$ cat src/rtl/systolic_feed_ctrl.sv
// Feed sequencer for a DIM x DIM output-stationary systolic array: latches A/B,
// clears the array, streams skewed rows/columns, waits out the array latency, captures results.
module systolic_feed_ctrl #(
    parameter  int BUS_WIDTH  = 32,
    parameter  int DATA_WIDTH = 8,
    parameter  int ARR_LAT    = 1,
    localparam int DIM        = BUS_WIDTH / DATA_WIDTH
) (
    input  logic                              clk_i,
    input  logic                              rst_ni,
    input  logic                              start_i,
    input  logic [DIM*DIM*DATA_WIDTH-1:0]     a_mat_i,
    input  logic [DIM*DIM*DATA_WIDTH-1:0]     b_mat_i,
    output logic [DIM*DATA_WIDTH-1:0]         west_o,
    output logic [DIM*DATA_WIDTH-1:0]         north_o,
    output logic                              arr_clr_o,
    input  logic [DIM*BUS_WIDTH*DIM-1:0]      fin_r_i,
    input  logic [DIM*DIM-1:0]                ouflow_i,
    output logic                              busy_o,
    output logic                              done_o,
    output logic [DIM*BUS_WIDTH*DIM-1:0]      result_o,
    output logic [DIM*DIM-1:0]                ovf_o
);

    localparam int KW     = $clog2(3 * DIM);
    localparam int K_LAST = 3 * DIM - 3;
    localparam int WW     = (ARR_LAT > 1) ? $clog2(ARR_LAT) : 1;
    localparam logic [WW-1:0] W_INIT = (ARR_LAT > 0) ? WW'(ARR_LAT - 1) : '0;

    typedef enum logic [2:0] {
        S_IDLE  = 3'd0,
        S_CLEAR = 3'd1,
        S_FEED  = 3'd2,
        S_WAIT  = 3'd3,
        S_DONE  = 3'd4
    } state_e;

    state_e                              state_q;
    logic [KW-1:0]                       k_q;
    logic [WW-1:0]                       wcnt_q;
    logic [DIM*DIM*DATA_WIDTH-1:0]       a_q, b_q;
    logic [DIM*DATA_WIDTH-1:0]           west_q, north_q;
    logic                                arr_clr_q, busy_q, done_q;
    logic [DIM*BUS_WIDTH*DIM-1:0]        result_q;
    logic [DIM*DIM-1:0]                  ovf_q;

    logic [KW-1:0]                       k_d;
    logic [DIM*DATA_WIDTH-1:0]           west_d, north_d;

    // Operand pattern for the feed step that the next edge will present.
    always_comb begin
        k_d     = (state_q == S_CLEAR) ? '0 : k_q + KW'(1);
        west_d  = '0;
        north_d = '0;
        for (int r = 0; r < DIM; r++) begin
            for (int c = 0; c < DIM; c++) begin
                if (k_d == KW'(r + c)) begin
                    west_d[r*DATA_WIDTH +: DATA_WIDTH]  = a_q[(r*DIM + c)*DATA_WIDTH +: DATA_WIDTH];
                    north_d[c*DATA_WIDTH +: DATA_WIDTH] = b_q[(r*DIM + c)*DATA_WIDTH +: DATA_WIDTH];
                end
            end
        end
    end

    always_ff @(posedge clk_i or negedge rst_ni) begin
        if (!rst_ni) begin
            state_q   <= S_IDLE;
            k_q       <= '0;
            wcnt_q    <= '0;
            a_q       <= '0;
            b_q       <= '0;
            west_q    <= '0;
            north_q   <= '0;
            arr_clr_q <= 1'b0;
            busy_q    <= 1'b0;
            done_q    <= 1'b0;
            result_q  <= '0;
            ovf_q     <= '0;
        end else begin
            west_q    <= '0;
            north_q   <= '0;
            arr_clr_q <= 1'b0;
            done_q    <= 1'b0;
            case (state_q)
                S_IDLE: begin
                    if (start_i) begin
                        a_q       <= a_mat_i;
                        b_q       <= b_mat_i;
                        arr_clr_q <= 1'b1;
                        busy_q    <= 1'b1;
                        state_q   <= S_CLEAR;
                    end
                end
                S_CLEAR: begin
                    k_q     <= k_d;
                    west_q  <= west_d;
                    north_q <= north_d;
                    state_q <= S_FEED;
                end
                S_FEED: begin
                    if (k_q == KW'(K_LAST)) begin
                        k_q <= '0;
                        if (ARR_LAT == 0) begin
                            result_q <= fin_r_i;
                            ovf_q    <= ouflow_i;
                            done_q   <= 1'b1;
                            state_q  <= S_DONE;
                        end else begin
                            wcnt_q  <= W_INIT;
                            state_q <= S_WAIT;
                        end
                    end else begin
                        k_q     <= k_d;
                        west_q  <= west_d;
                        north_q <= north_d;
                    end
                end
                S_WAIT: begin
                    if (wcnt_q == '0) begin
                        result_q <= fin_r_i;
                        ovf_q    <= ouflow_i;
                        done_q   <= 1'b1;
                        state_q  <= S_DONE;
                    end else begin
                        wcnt_q <= wcnt_q - WW'(1);
                    end
                end
                S_DONE: begin
                    busy_q  <= 1'b0;
                    state_q <= S_IDLE;
                end
                default: state_q <= S_IDLE;
            endcase
        end
    end

    assign west_o    = west_q;
    assign north_o   = north_q;
    assign arr_clr_o = arr_clr_q;
    assign busy_o    = busy_q;
    assign done_o    = done_q;
    assign result_o  = result_q;
    assign ovf_o     = ovf_q;

endmodule

$ cat config.mk
export PLATFORM = ihp-sg13g2
export DESIGN_NAME = systolic_feed_ctrl
export DESIGN_NICKNAME = d
export VERILOG_FILES = /design/src/rtl/systolic_feed_ctrl.sv
export SDC_FILE = /design/constraint.sdc
export NUM_CORES = 1
export LEC_CHECK = 0
export ABC_AREA = 0
export BUFFER_PORTS_ARGS = -buffer_cell sg13g2_buf_2
export CORE_AREA = 20 20 456 459
export DETAILED_ROUTE_END_ITERATION = 10
export DIE_AREA = 0 0 476 479
export SETUP_SLACK_MARGIN = 0.5
export SLEW_MARGIN = 5
export SYNTH_ARGS = -nofsm -noshare
export SYNTH_HDL_FRONTEND = slang
export SYNTH_SLANG_ARGS = --single-unit
export TNS_END_PERCENT = 5
$ cat constraint.sdc
create_clock -name clk_i -period 1.15 [get_ports clk_i]
set_clock_uncertainty 0.15 [all_clocks]
set_input_delay 0.0575 -clock clk_i [delete_from_list [all_inputs] [get_ports clk_i]]
set_output_delay 0.0575 -clock clk_i [all_outputs]
set_load 0.01 [all_outputs]
==> impl_metrics.xml, run 1 <==
<?xml version="1.0" encoding="UTF-8"?>
<metrics>
  <group name="critical_path">
    <metric name="start_kind" unit="">register</metric>
    <metric name="crit_family" unit="">buffers and inverters</metric>
    <metric name="worstPathArrival" unit="ps">1450</metric>
    <metric name="criticalPathCategory" unit="">register to register</metric>
    <metric name="worst-endpoint-required" unit="ps">1210</metric>
    <metric name="cp.buffers_inverters" unit="">3</metric>
    <metric name="crit_path_max_incr_delay" unit="ps">260</metric>
    <metric name="worst-path-max-fanout" unit="">8</metric>
    <metric name="worst_path_most_repeated_cell" unit="">sg13g2_buf_8</metric>
    <metric name="cp-end-kind" unit="">register</metric>
    <metric name="critPathSlowestCell" unit="">sg13g2_dfrbpq_1</metric>
    <metric name="crit_path_cell_trace" unit="">buf_8 &gt; nand2b_2 &gt; nor4_2 &gt; buf_8 &gt; buf_2 &gt; a22oi_1 &gt; o21ai_1</metric>
  </group>
  <group name="timing">
    <metric name="final-setup-viol-count" unit="">853</metric>
    <metric name="final_min_period_over_clock_period" unit="%">121</metric>
    <metric name="drv_fanout" unit="">1</metric>
    <metric name="final_max_slew_viol_count" unit="">0</metric>
    <metric name="achievable-frequency" unit="MHz">720</metric>
    <metric name="setup_slack" unit="ps">-239</metric>
    <metric name="worst-slew-pin-transition" unit="ps">286</metric>
    <metric name="rsz0062_at_grt" unit="">yes</metric>
    <metric name="fin_crit" unit="ps">1390</metric>
    <metric name="worst_hold_slack" unit="ps">21.3</metric>
    <metric name="finalHoldViolCount" unit="">0</metric>
    <metric name="max-slew-margin-rel" unit="%">88.6</metric>
  </group>
  <group name="synthesis">
    <metric name="synth_area" unit="µm²">63300</metric>
    <metric name="yosysMostFrequentCell" unit="">sg13g2_dfrbpq_1</metric>
    <metric name="synth_sequential_area_ratio" unit="%">66.4</metric>
    <metric name="ys.warnings.count" unit="">1</metric>
    <metric name="synthesis.instances" unit="">2084</metric>
    <metric name="avgSynthCellArea" unit="µm²">30.4</metric>
    <metric name="synth.area.top_cells" unit="">sg13g2_dfrbpq_1 66%, sg13g2_mux2_1 23%, sg13g2_buf_16 3.4%, sg13g2_buf_8 2.5%, sg13g2_a22oi_1 1.8%</metric>
    <metric name="synth_cell_types" unit="">32</metric>
    <metric name="synthDominantAreaCellType" unit="">sg13g2_dfrbpq_1</metric>
    <metric name="postSynthRegisterBits" unit="">858</metric>
    <metric name="synthTopCellsByCount" unit="">858 x sg13g2_dfrbpq_1, 791 x sg13g2_mux2_1, 107 x sg13g2_a22oi_1</metric>
    <metric name="netlist.area_leader.share" unit="%">66.4</metric>
    <metric name="synth_fp_nets" unit="">2871</metric>
    <metric name="synth_top_flop_cell" unit="">sg13g2_dfrbpq_1</metric>
  </group>
  <group name="die">
    <metric name="well_tap_count" unit="">0</metric>
    <metric name="floorplan.die_area" unit="µm²">228000</metric>
    <metric name="chipHeight" unit="µm">479</metric>
    <metric name="io-pin-count" unit="">1382</metric>
    <metric name="initial_core_util" unit="%">33.4</metric>
    <metric name="core-area" unit="µm²">189000</metric>
    <metric name="die_width" unit="µm">476</metric>
    <metric name="rows" unit="">115</metric>
  </group>
  <group name="power">
    <metric name="power.share.switching" unit="%">24.4</metric>
    <metric name="p_int" unit="mW">99.0</metric>
    <metric name="cellLeakagePower" unit="nW">6840</metric>
    <metric name="power.share.sequential" unit="%">51.0</metric>
    <metric name="power_density" unit="nW/µm²">1310</metric>
    <metric name="p_sw" unit="mW">32.0</metric>
    <metric name="combinationalPowerShare" unit="%">29.5</metric>
    <metric name="clkPwrFrac" unit="%">19.5</metric>
    <metric name="power.ir.vdd_worst" unit="mV">23.4</metric>
  </group>
  <group name="placed_design">
    <metric name="placed_cells_incl_taps" unit="">3793</metric>
    <metric name="placed_cell_area" unit="µm²">78900</metric>
    <metric name="gpl.final_weighted_congestion" unit="">0.734</metric>
    <metric name="pre_cts_slack" unit="ps">-805</metric>
    <metric name="dp_hpwl" unit="mm">173</metric>
    <metric name="buffer_ports.inserted" unit="">1381</metric>
  </group>
  <group name="route">
    <metric name="finalWirelength" unit="mm">234</metric>
    <metric name="drt_first_iter_violations" unit="">2139</metric>
    <metric name="post-route-drc-count" unit="">0</metric>
    <metric name="dr.pass1.iters" unit="">5</metric>
    <metric name="vias" unit="">29600</metric>
    <metric name="post_drt_via_cell_ratio" unit="">6.24</metric>
    <metric name="detail_route.wl_per_cell" unit="µm">49.3</metric>
    <metric name="postRouteAntennaNets" unit="">0</metric>
  </group>
  <group name="min_path">
    <metric name="holdCritPathClass" unit="">input pin to async pin</metric>
  </group>
  <group name="status">
    <metric name="failed_checks" unit="">fanout limit, setup timing</metric>
    <metric name="status" unit="">finished with violations</metric>
  </group>
  <group name="finish">
    <metric name="final_design_area_no_fill" unit="µm²">99700</metric>
    <metric name="drive_gt1_share" unit="%">39.9</metric>
    <metric name="area_delta_synth_final" unit="%">57.3</metric>
    <metric name="multi_input_comb_area" unit="µm²">17300</metric>
    <metric name="filler_cell_count" unit="">9152</metric>
    <metric name="instances_no_fill" unit="">4744</metric>
    <metric name="area.sequential" unit="µm²">42000</metric>
    <metric name="finalNetCount" unit="">5524</metric>
  </group>
  <group name="clock_network">
    <metric name="cts.sinks" unit="">858</metric>
    <metric name="cts_inserted_buffers" unit="">125</metric>
    <metric name="clk_transition_reported_paths" unit="ps">30</metric>
    <metric name="tritoncts" unit="">built</metric>
    <metric name="cts_max_level" unit="">4</metric>
    <metric name="clk-insertion-delay-late" unit="ps">370</metric>
    <metric name="ctsLongestPathBuffers" unit="">3</metric>
    <metric name="ctsRootBufferMaster" unit="">sg13g2_buf_16</metric>
  </group>
  <group name="grt">
    <metric name="grt_usage" unit="%">12.6</metric>
    <metric name="grt-ovfl-total" unit="">0</metric>
    <metric name="grt_pass1_vias" unit="">30900</metric>
    <metric name="antenna_found_initial" unit="">14</metric>
    <metric name="grt_max_degree" unit="">17</metric>
    <metric name="global_route_wire_length_before_repair" unit="mm">310</metric>
  </group>
  <group name="run">
    <metric name="max-cap-violations" unit="">0</metric>
  </group>
</metrics>
## sequential cells by signal (all words and copies together) (netlist names)
signal,count
result_o,512
k_q,4
busy_o,1
arr_clr_o,1
north_o,32
a_q,128
state_q,3
done_o,1
b_q,128
west_o,32
ovf_o,16
## layout make-up
cell class | count | area share, %
clock buffer | 130 | 5.92
sequential | 858 | 42.2
inverter | 5 | 0.0309
timing repair buffer | 2667 | 34.5
antenna | 4 | 0.0218
multi-input combinational | 1080 | 17.4
## worst paths after layout
check                                     start                        end  slack [ps]  depth (start not counted)
max                          k_q[1]$_DFFE_PN0P_      north_o[20]$_DFF_PN0_        -240                          7
min                                      rst_ni  result_o[482]$_DFFE_PN0P_          20                          2
max reg2reg                  k_q[1]$_DFFE_PN0P_      north_o[20]$_DFF_PN0_        -240                          7
min reg2reg                a_q[101]$_DFFE_PN0P_       west_o[29]$_DFF_PN0_         130                          2
max in group asynchronous                rst_ni        b_q[38]$_DFFE_PN0P_        -190                          6
min in group clk_i                      start_i     state_q[0]$_DFFE_PN0P_          40                          6
## cell usage in the layout (no fill, tap or decap), drive strengths merged
master,count
nor4,3
or2,3
dfrbpq,858
or3,1
inv,5
nor3,4
or4,1
mux2,791
xnor2,2
nand4,2
antennanp,4
and2,8
nand2b,23
nand3,10
a21oi,42
o21ai,45
dlygate4sd3,790
nor2,14
nand2,11
nor2b,12
a22oi,107
buf,2007
nand3b,1
## repair_timing
action,CTS,global route
endpoints found under the setup margin,1462,1544
setup buffers,15,12
endpoints found under the hold margin,867,37
gates resized for setup,106,71
hold buffers,788,2
pin swaps,10,11
## power groups by stage
stage / Clock, mW / Sequential, mW / Combinational [mW]
after CTS: 25.3 / 66.2 / 36.8
after global routing: 26.5 / 67.8 / 40.6
after global placement: 0 / 66.3 / 33.6
after floorplan: 0 / 66.1 / 16.8
final: 25.5 / 66.9 / 38.6
after detailed placement: 0 / 66.3 / 33.9
## per-stage QoR
step                setup TNS, ps  util (%)  power, mW
floorplan                  -16820         -       82.9
global placement          -123030      41.6       99.9
detailed placement        -153000      41.6        100
CTS                        -98720      52.1        128
global route              -156570      52.6        135
finish                     -80550      52.6        131
## layer usage
metal	routed length, µm	share of wire (%)	track usage, %	up-vias
Metal1	-	-	-	13600
Metal4	11800	5.1	0.962	26
Metal3	101000	43	19.7	1206
Metal2	121000	52	31.0	14800
Metal5	441	0.19	0.0442	-
## cells by family (layout without fill, tap and decap cells)
group,Yosys count,count (layout),synth area share (%)
DFF,858,858,66.4
AOI/OAI and AO/OA,194,194,3.09
and+or+nand+nor,93,93,1.39
other,0,4,0
muxes,791,791,22.7
xor gates and xnor gates,2,2,0.0458
buffers and inverters,146,2802,6.46
Note: power is estimated with default switching activity, not from simulation.
==> run 2, diff against run 1 <==
==> constraint.sdc (replaced) <==
create_clock -name clk_i -period 1.25 [get_ports clk_i]
set_clock_uncertainty 0.15 [all_clocks]
set_input_delay 0.0625 -clock clk_i [delete_from_list [all_inputs] [get_ports clk_i]]
set_output_delay 0.0625 -clock clk_i [all_outputs]
set_load 0.01 [all_outputs]
==> run 2 against run 1 <==
Against the previous run:
- the run ends with hold timing, fanout limit, setup timing unresolved
- worst hold slack worse by 24 ps
- core utilization rose by 0.78 points
- clock power decreased by 8%
- routed wire length grew 1.5%
- via count increased by 0.97%
- sequential power decreased by 7.9%
==> impl_metrics.xml, run 2 (synthesized netlist as in run 1, its figures left out) <==
<?xml version="1.0" encoding="UTF-8"?>
<metrics>
  <group name="critical_path">
    <metric name="start_kind" unit="">register</metric>
    <metric name="critPathSlowestCell" unit="">sg13g2_dfrbpq_2</metric>
    <metric name="worst_path_most_repeated_cell" unit="">sg13g2_buf_1</metric>
    <metric name="crit_path_cell_trace" unit="">buf_4 &gt; nor2_2 &gt; nand2_2 &gt; buf_1 &gt; buf_1 &gt; buf_1 &gt; buf_1 &gt; buf_1 &gt; buf_1 &gt; buf_1 &gt; buf_1 &gt; buf_1 &gt; buf_1 &gt; a22oi_1</metric>
    <metric name="worst-endpoint-required" unit="ps">1340</metric>
    <metric name="criticalPathCategory" unit="">register to register</metric>
    <metric name="worst_r2r_startpoint" unit="">state_q[0]$_DFFE_PN0P_</metric>
    <metric name="worst-path-max-fanout" unit="">3</metric>
    <metric name="cp-end-kind" unit="">register</metric>
    <metric name="worstPathArrival" unit="ps">1460</metric>
    <metric name="crit_path_max_incr_delay" unit="ps">190</metric>
    <metric name="cp.buffers_inverters" unit="">11</metric>
    <metric name="crit_family" unit="">buffers and inverters</metric>
    <metric name="crit_path_start" unit="">state_q[0]$_DFFE_PN0P_</metric>
  </group>
  <group name="timing">
    <metric name="rsz0062_at_grt" unit="">yes</metric>
    <metric name="achievable-frequency" unit="MHz">728</metric>
    <metric name="fin_crit" unit="ps">1370</metric>
    <metric name="worst-slew-pin-transition" unit="ps">259</metric>
    <metric name="drv_fanout" unit="">1</metric>
    <metric name="setup_slack" unit="ps">-124</metric>
    <metric name="final_max_slew_viol_count" unit="">0</metric>
    <metric name="final_min_period_over_clock_period" unit="%">110</metric>
    <metric name="setup_total_negative_slack" unit="ps">-13880</metric>
    <metric name="max-slew-margin-rel" unit="%">89.7</metric>
    <metric name="finalHoldViolCount" unit="">1</metric>
    <metric name="worst_hold_slack" unit="ps">-2.65</metric>
    <metric name="final-setup-viol-count" unit="">355</metric>
  </group>
  <group name="die">
    <metric name="core-area" unit="µm²">189000</metric>
    <metric name="chipHeight" unit="µm">479</metric>
    <metric name="io-pin-count" unit="">1382</metric>
    <metric name="die_width" unit="µm">476</metric>
    <metric name="initial_core_util" unit="%">33.4</metric>
    <metric name="floorplan.die_area" unit="µm²">228000</metric>
    <metric name="well_tap_count" unit="">0</metric>
    <metric name="rows" unit="">115</metric>
  </group>
  <group name="placed_design">
    <metric name="dp_hpwl" unit="mm">174</metric>
    <metric name="pre_cts_slack" unit="ps">-429</metric>
    <metric name="placed_cells_incl_taps" unit="">3774</metric>
    <metric name="gpl.final_weighted_congestion" unit="">0.744</metric>
    <metric name="buffer_ports.inserted" unit="">1381</metric>
  </group>
  <group name="route">
    <metric name="post_drt_via_cell_ratio" unit="">6.24</metric>
    <metric name="detail_route.wl_per_cell" unit="µm">49.5</metric>
    <metric name="drt_first_iter_violations" unit="">2099</metric>
    <metric name="vias" unit="">29900</metric>
    <metric name="finalWirelength" unit="mm">237</metric>
    <metric name="dr.pass1.iters" unit="">5</metric>
    <metric name="postRouteAntennaNets" unit="">0</metric>
    <metric name="post-route-drc-count" unit="">0</metric>
  </group>
  <group name="min_path">
    <metric name="holdCritPathClass" unit="">input pin to register</metric>
    <metric name="timing.hold.worst.start" unit="">start_i</metric>
  </group>
  <group name="run">
    <metric name="max-cap-violations" unit="">0</metric>
  </group>
  <group name="finish">
    <metric name="most-common-layout-cells" unit="">1472 x sg13g2_buf_2, 839 x sg13g2_dfrbpq_1, 817 x sg13g2_dlygate4sd3_1</metric>
    <metric name="instances_no_fill" unit="">4791</metric>
    <metric name="area_delta_synth_final" unit="%">59.7</metric>
    <metric name="finalNetCount" unit="">5571</metric>
    <metric name="largest_register_ff_count" unit="">512</metric>
    <metric name="layout_commonest_cell" unit="">sg13g2_buf_2</metric>
    <metric name="final_util" unit="%">53.4</metric>
    <metric name="drive_gt1_share" unit="%">40.0</metric>
  </group>
  <group name="grt">
    <metric name="grt_usage" unit="%">12.6</metric>
    <metric name="global_route_wire_length_before_repair" unit="mm">311</metric>
    <metric name="grt_pass1_vias" unit="">31200</metric>
    <metric name="grt-ovfl-total" unit="">0</metric>
    <metric name="antenna_found_initial" unit="">8</metric>
    <metric name="grt_max_degree" unit="">17</metric>
  </group>
  <group name="power">
    <metric name="clkPwrFrac" unit="%">19.3</metric>
    <metric name="power.share.sequential" unit="%">50.6</metric>
    <metric name="cellLeakagePower" unit="nW">6800</metric>
    <metric name="power.ir.vdd_worst" unit="mV">17.7</metric>
    <metric name="p_int" unit="mW">92.0</metric>
    <metric name="p_sw" unit="mW">29.9</metric>
    <metric name="power_density" unit="nW/µm²">1200</metric>
    <metric name="combinationalPowerShare" unit="%">30.1</metric>
    <metric name="report.power.total" unit="mW">122</metric>
    <metric name="power.share.switching" unit="%">24.5</metric>
  </group>
  <group name="clock_network">
    <metric name="clk-insertion-delay-late" unit="ps">370</metric>
    <metric name="tritoncts" unit="">built</metric>
    <metric name="cts_max_level" unit="">4</metric>
    <metric name="ctsLongestPathBuffers" unit="">3</metric>
    <metric name="ctsRootBufferMaster" unit="">sg13g2_buf_16</metric>
    <metric name="cts_inserted_buffers" unit="">125</metric>
    <metric name="clk_transition_reported_paths" unit="ps">30</metric>
    <metric name="cts.sinks" unit="">858</metric>
  </group>
  <group name="status">
    <metric name="status" unit="">finished with violations</metric>
    <metric name="failed_checks" unit="">hold timing, fanout limit, setup timing</metric>
  </group>
</metrics>
## run 2: per-stage QoR
| step | cell area (µm²) | hold WS (ps) |
|---|---|---|
| 4_1_cts | 98800 | -303 |
| 5_1_grt | 101000 | -106 |
| 3_5_place_dp | 78000 | 102 |
| 3_3_place_gp | 78000 | 101 |
| 6_report | 101000 | -2.65 |
| 2_1_floorplan | 63300 | 9.51 |
## run 2: metal layers
metal   routed length [µm]  global-route usage (%)
Metal3              101000                    19.8
Metal4               12900                    1.02
Metal5                 194                       0
Metal2              123000                    30.8
## run 2: worst min-delay path: stages
cell and delay, ps:
sg13g2_buf_2 70, sg13g2_nand2_2 40, sg13g2_nor2_2 50, sg13g2_buf_2 130
sg13g2_or2_1 120
## run 2: cell type report
cell class / instances / area [µm²]
inverter: 5 / 32.7
sequential: 858 / 42100
antenna: 4 / 21.8
fill: 9026 / 88300
timing repair buffer: 2714 / 35800
clock buffer: 130 / 5900
multi-input combinational: 1080 / 17300
## run 2: final timing paths
kind,endpoint,slack (ps),cells after the start
setup / recovery,busy_o$_DFFE_PN0P_,-120,14
hold / removal,state_q[0]$_DFFE_PN0P_,-3,5
setup reg to reg,busy_o$_DFFE_PN0P_,-120,14
hold reg to reg,west_o[29]$_DFF_PN0_,150,2
max in group asynchronous,north_o[3]$_DFF_PN0_,60,6
min in group asynchronous,result_o[93]$_DFFE_PN0P_,20,4
## run 2: power groups by stage
stage | Combinational (mW) | Sequential (mW) | Clock (mW)
4_1_cts | 34.1 | 60.9 | 23.3
3_3_place_gp | 30.5 | 61.0 | 0
6_report | 36.7 | 61.6 | 23.5
2_1_floorplan | 15.5 | 60.8 | 0
5_1_grt | 38.5 | 62.4 | 24.5
3_5_place_dp | 30.9 | 61.0 | 0
## run 2: what timing repair did
| item | CTS | global route |
|---|---|---|
| setup buffers | 28 | 38 |
| hold endpoints to repair | 862 | 134 |
| pin swaps | 31 | 43 |
| resized for setup | 162 | 148 |
| endpoints found under the setup margin | 1460 | 1479 |
| hold buffers | 787 | 30 |
==> run 3, diff against run 2 <==
--- a/config.mk
+++ b/config.mk
@@ -6,7 +6,7 @@
 export NUM_CORES = 1
 export LEC_CHECK = 0
 export ABC_AREA = 0
-export BUFFER_PORTS_ARGS = -buffer_cell sg13g2_buf_2
+export BUFFER_PORTS_ARGS = -buffer_cell sg13g2_buf_4
 export CORE_AREA = 20 20 456 459
 export DETAILED_ROUTE_END_ITERATION = 10
 export DIE_AREA = 0 0 476 479
==> run 3 against run 2 <==
Against the previous run:
- sequential cell count stayed put
- highest routed layer unchanged
- non-clock buffer count is 38 lower
- global-route usage is 0.30 points higher
- cell area is 6.7% higher
- core utilization is 3.6 points higher
- the run still ends with hold timing, fanout limit, setup timing unresolved
- largest cell class is now buffers
- sequential power hardly changed
- die area stayed put
- largest power group unchanged
- critical path type unchanged
==> impl_metrics.xml, run 3 (synthesized netlist as in run 1, its figures left out) <==
<?xml version="1.0" encoding="UTF-8"?>
<metrics>
  <group name="status">
    <metric name="status" unit="">finished with violations</metric>
    <metric name="failed_checks" unit="">hold timing, fanout limit, setup timing</metric>
  </group>
  <group name="die">
    <metric name="rows" unit="">115</metric>
    <metric name="die_width" unit="µm">476</metric>
    <metric name="chipHeight" unit="µm">479</metric>
    <metric name="initial_core_util" unit="%">33.4</metric>
    <metric name="floorplan.die_area" unit="µm²">228000</metric>
    <metric name="core-area" unit="µm²">189000</metric>
    <metric name="well_tap_count" unit="">0</metric>
    <metric name="io-pin-count" unit="">1382</metric>
  </group>
  <group name="clock_network">
    <metric name="cts_inserted_buffers" unit="">125</metric>
    <metric name="clk_transition_reported_paths" unit="ps">30</metric>
    <metric name="ctsRootBufferMaster" unit="">sg13g2_buf_16</metric>
    <metric name="cts_max_level" unit="">4</metric>
    <metric name="clk-insertion-delay-late" unit="ps">370</metric>
    <metric name="cts.sinks" unit="">858</metric>
    <metric name="ctsLongestPathBuffers" unit="">3</metric>
    <metric name="tritoncts" unit="">built</metric>
  </group>
  <group name="timing">
    <metric name="drv_fanout" unit="">1</metric>
    <metric name="rsz0062_at_grt" unit="">yes</metric>
    <metric name="setup_slack" unit="ps">-81.7</metric>
    <metric name="setup_total_negative_slack" unit="ps">-5070</metric>
    <metric name="finalHoldViolCount" unit="">1</metric>
    <metric name="final_max_slew_viol_count" unit="">0</metric>
    <metric name="worst-slew-pin-transition" unit="ps">270</metric>
    <metric name="worst_hold_slack" unit="ps">-187</metric>
    <metric name="max-slew-margin-rel" unit="%">89.2</metric>
    <metric name="achievable-frequency" unit="MHz">751</metric>
    <metric name="fin_crit" unit="ps">1330</metric>
    <metric name="final_min_period_over_clock_period" unit="%">107</metric>
    <metric name="final-setup-viol-count" unit="">238</metric>
  </group>
  <group name="finish">
    <metric name="most-common-layout-cells" unit="">1411 x sg13g2_buf_4, 851 x sg13g2_dfrbpq_1, 792 x sg13g2_dlygate4sd3_1</metric>
    <metric name="largest_register_ff_count" unit="">512</metric>
    <metric name="finalNetCount" unit="">5533</metric>
    <metric name="final_util" unit="%">57.0</metric>
    <metric name="area_delta_synth_final" unit="%">70.5</metric>
    <metric name="drive_gt1_share" unit="%">39.9</metric>
    <metric name="layout_commonest_cell" unit="">sg13g2_buf_4</metric>
    <metric name="final_design_area_no_fill" unit="µm²">108000</metric>
  </group>
  <group name="power">
    <metric name="power.ir.vdd_worst" unit="mV">28.0</metric>
    <metric name="power_density" unit="nW/µm²">1160</metric>
    <metric name="report.power.total" unit="mW">126</metric>
    <metric name="cellLeakagePower" unit="nW">6570</metric>
  </group>
  <group name="critical_path">
    <metric name="reg2reg_depth" unit="">7</metric>
    <metric name="start_kind" unit="">register</metric>
    <metric name="worst-endpoint-required" unit="ps">1340</metric>
    <metric name="worst-path-max-fanout" unit="">8</metric>
    <metric name="criticalPathCategory" unit="">register to register</metric>
    <metric name="worst_r2r_startpoint" unit="">state_q[2]$_DFFE_PN0P_</metric>
    <metric name="critical_path.reg2reg.endpoint" unit="">result_o[133]$_DFFE_PN0P_</metric>
    <metric name="r2r_setup_slack" unit="ps">-80</metric>
    <metric name="worstPathArrival" unit="ps">1420</metric>
    <metric name="cp-end-kind" unit="">register</metric>
  </group>
  <group name="run">
    <metric name="max-cap-violations" unit="">0</metric>
  </group>
  <group name="placed_design">
    <metric name="gpl.final_weighted_congestion" unit="">0.713</metric>
    <metric name="buffer_ports.inserted" unit="">1381</metric>
    <metric name="placed_cell_area" unit="µm²">86100</metric>
    <metric name="pre_cts_slack" unit="ps">-260</metric>
    <metric name="dp_hpwl" unit="mm">178</metric>
  </group>
  <group name="route">
    <metric name="postRouteAntennaNets" unit="">0</metric>
    <metric name="wl_metal2" unit="mm">123</metric>
    <metric name="dr.pass1.iters" unit="">5</metric>
    <metric name="detail_route.wl_per_cell" unit="µm">49.6</metric>
    <metric name="finalWirelength" unit="mm">236</metric>
    <metric name="routed-wl-metal3" unit="mm">103</metric>
    <metric name="post-route-drc-count" unit="">0</metric>
    <metric name="post_drt_via_cell_ratio" unit="">6.12</metric>
    <metric name="vias" unit="">29100</metric>
    <metric name="drt_first_iter_violations" unit="">1746</metric>
    <metric name="metal4WireLength" unit="mm">9.61</metric>
  </group>
  <group name="grt">
    <metric name="grt_pass1_vias" unit="">31400</metric>
    <metric name="grt_max_degree" unit="">17</metric>
    <metric name="antenna_found_initial" unit="">9</metric>
    <metric name="grt-ovfl-total" unit="">0</metric>
    <metric name="global_route_wire_length_before_repair" unit="mm">316</metric>
    <metric name="grt_usage" unit="%">12.9</metric>
  </group>
  <group name="min_path">
    <metric name="holdCritPathClass" unit="">input pin to register</metric>
    <metric name="timing.hold.worst.start" unit="">start_i</metric>
    <metric name="min_path_cells" unit="">4</metric>
    <metric name="hold_end" unit="">busy_o$_DFFE_PN0P_</metric>
  </group>
</metrics>
## run 3: cell count changes in the layout (fill, tap and decap cells not counted), moves of 12 or more
cell	change
sg13g2_dfrbpq_1	+12
sg13g2_buf_4	+1387
sg13g2_dfrbpq_2	-12
sg13g2_dlygate4sd3_1	-25
sg13g2_buf_16	-18
sg13g2_buf_2	-1412
sg13g2_buf_8	+34
## run 3: area by class of cell
cell class | instances | area, µm²
fillers | 8489 | 81500
inverters | 5 | 38.1
flip-flops and latches | 858 | 42000
repair buffers | 2676 | 42700
multi-input cells | 1080 | 17300
clock buffers | 130 | 5900
diodes | 3 | 16.3
## run 3: worst max-delay path by stage
stage / startpoint / endpoint / cells after the start
floorplan: state_q[2]$_DFFE_PN0P_ / result_o[172]$_DFFE_PN0P_ / 8
global placement: state_q[1]$_DFFE_PN0P_ / result_o[155]$_DFFE_PN0P_ / 6
detailed placement: state_q[1]$_DFFE_PN0P_ / a_q[63]$_DFFE_PN0P_ / 8
CTS: state_q[2]$_DFFE_PN0P_ / result_o[59]$_DFFE_PN0P_ / 6
global route: state_q[2]$_DFFE_PN0P_ / result_o[181]$_DFFE_PN0P_ / 7
finish: state_q[2]$_DFFE_PN0P_ / result_o[133]$_DFFE_PN0P_ / 7
## run 3: layer usage
layer	share of wire, %	track usage (%)	vias up
Metal1	-	-	13600
Metal2	52	31.7	14700
Metal3	44	20.3	865
Metal4	4.1	0.840	10
Metal5	0.022	0	-
## run 3: critical path, cell delays in order, from the launching register on
cell and delay (ps):
sg13g2_dfrbpq_2 180, sg13g2_nand2b_2 110, sg13g2_nor2_2 140, sg13g2_buf_8 150, sg13g2_buf_8 100, sg13g2_buf_8 80
sg13g2_buf_8 90, sg13g2_mux2_2 200
## run 3: report_power, final
group          total (mW)  internal (mW)  switching [mW]
combinational        40.6           25.0            15.6
clock                23.5           15.1            8.43
sequential           61.6           55.6            6.04
## run 3: stage by stage
stage,hold slack [ps],cells
finish,-187,4752
global route,-242,4752
CTS,-269,4714
detailed placement,107,3771
global placement,107,3769
floorplan,9.51,2084
## run 3: what timing repair did
item | CTS | global route
setup endpoints to repair | 1461 | 1498
gates resized for setup | 174 | 76
cloned | 0 | 0
hold endpoints to repair | 809 | 20
setup buffers | 27 | 29
hold buffers | 786 | 6
pin swaps | 47 | 24
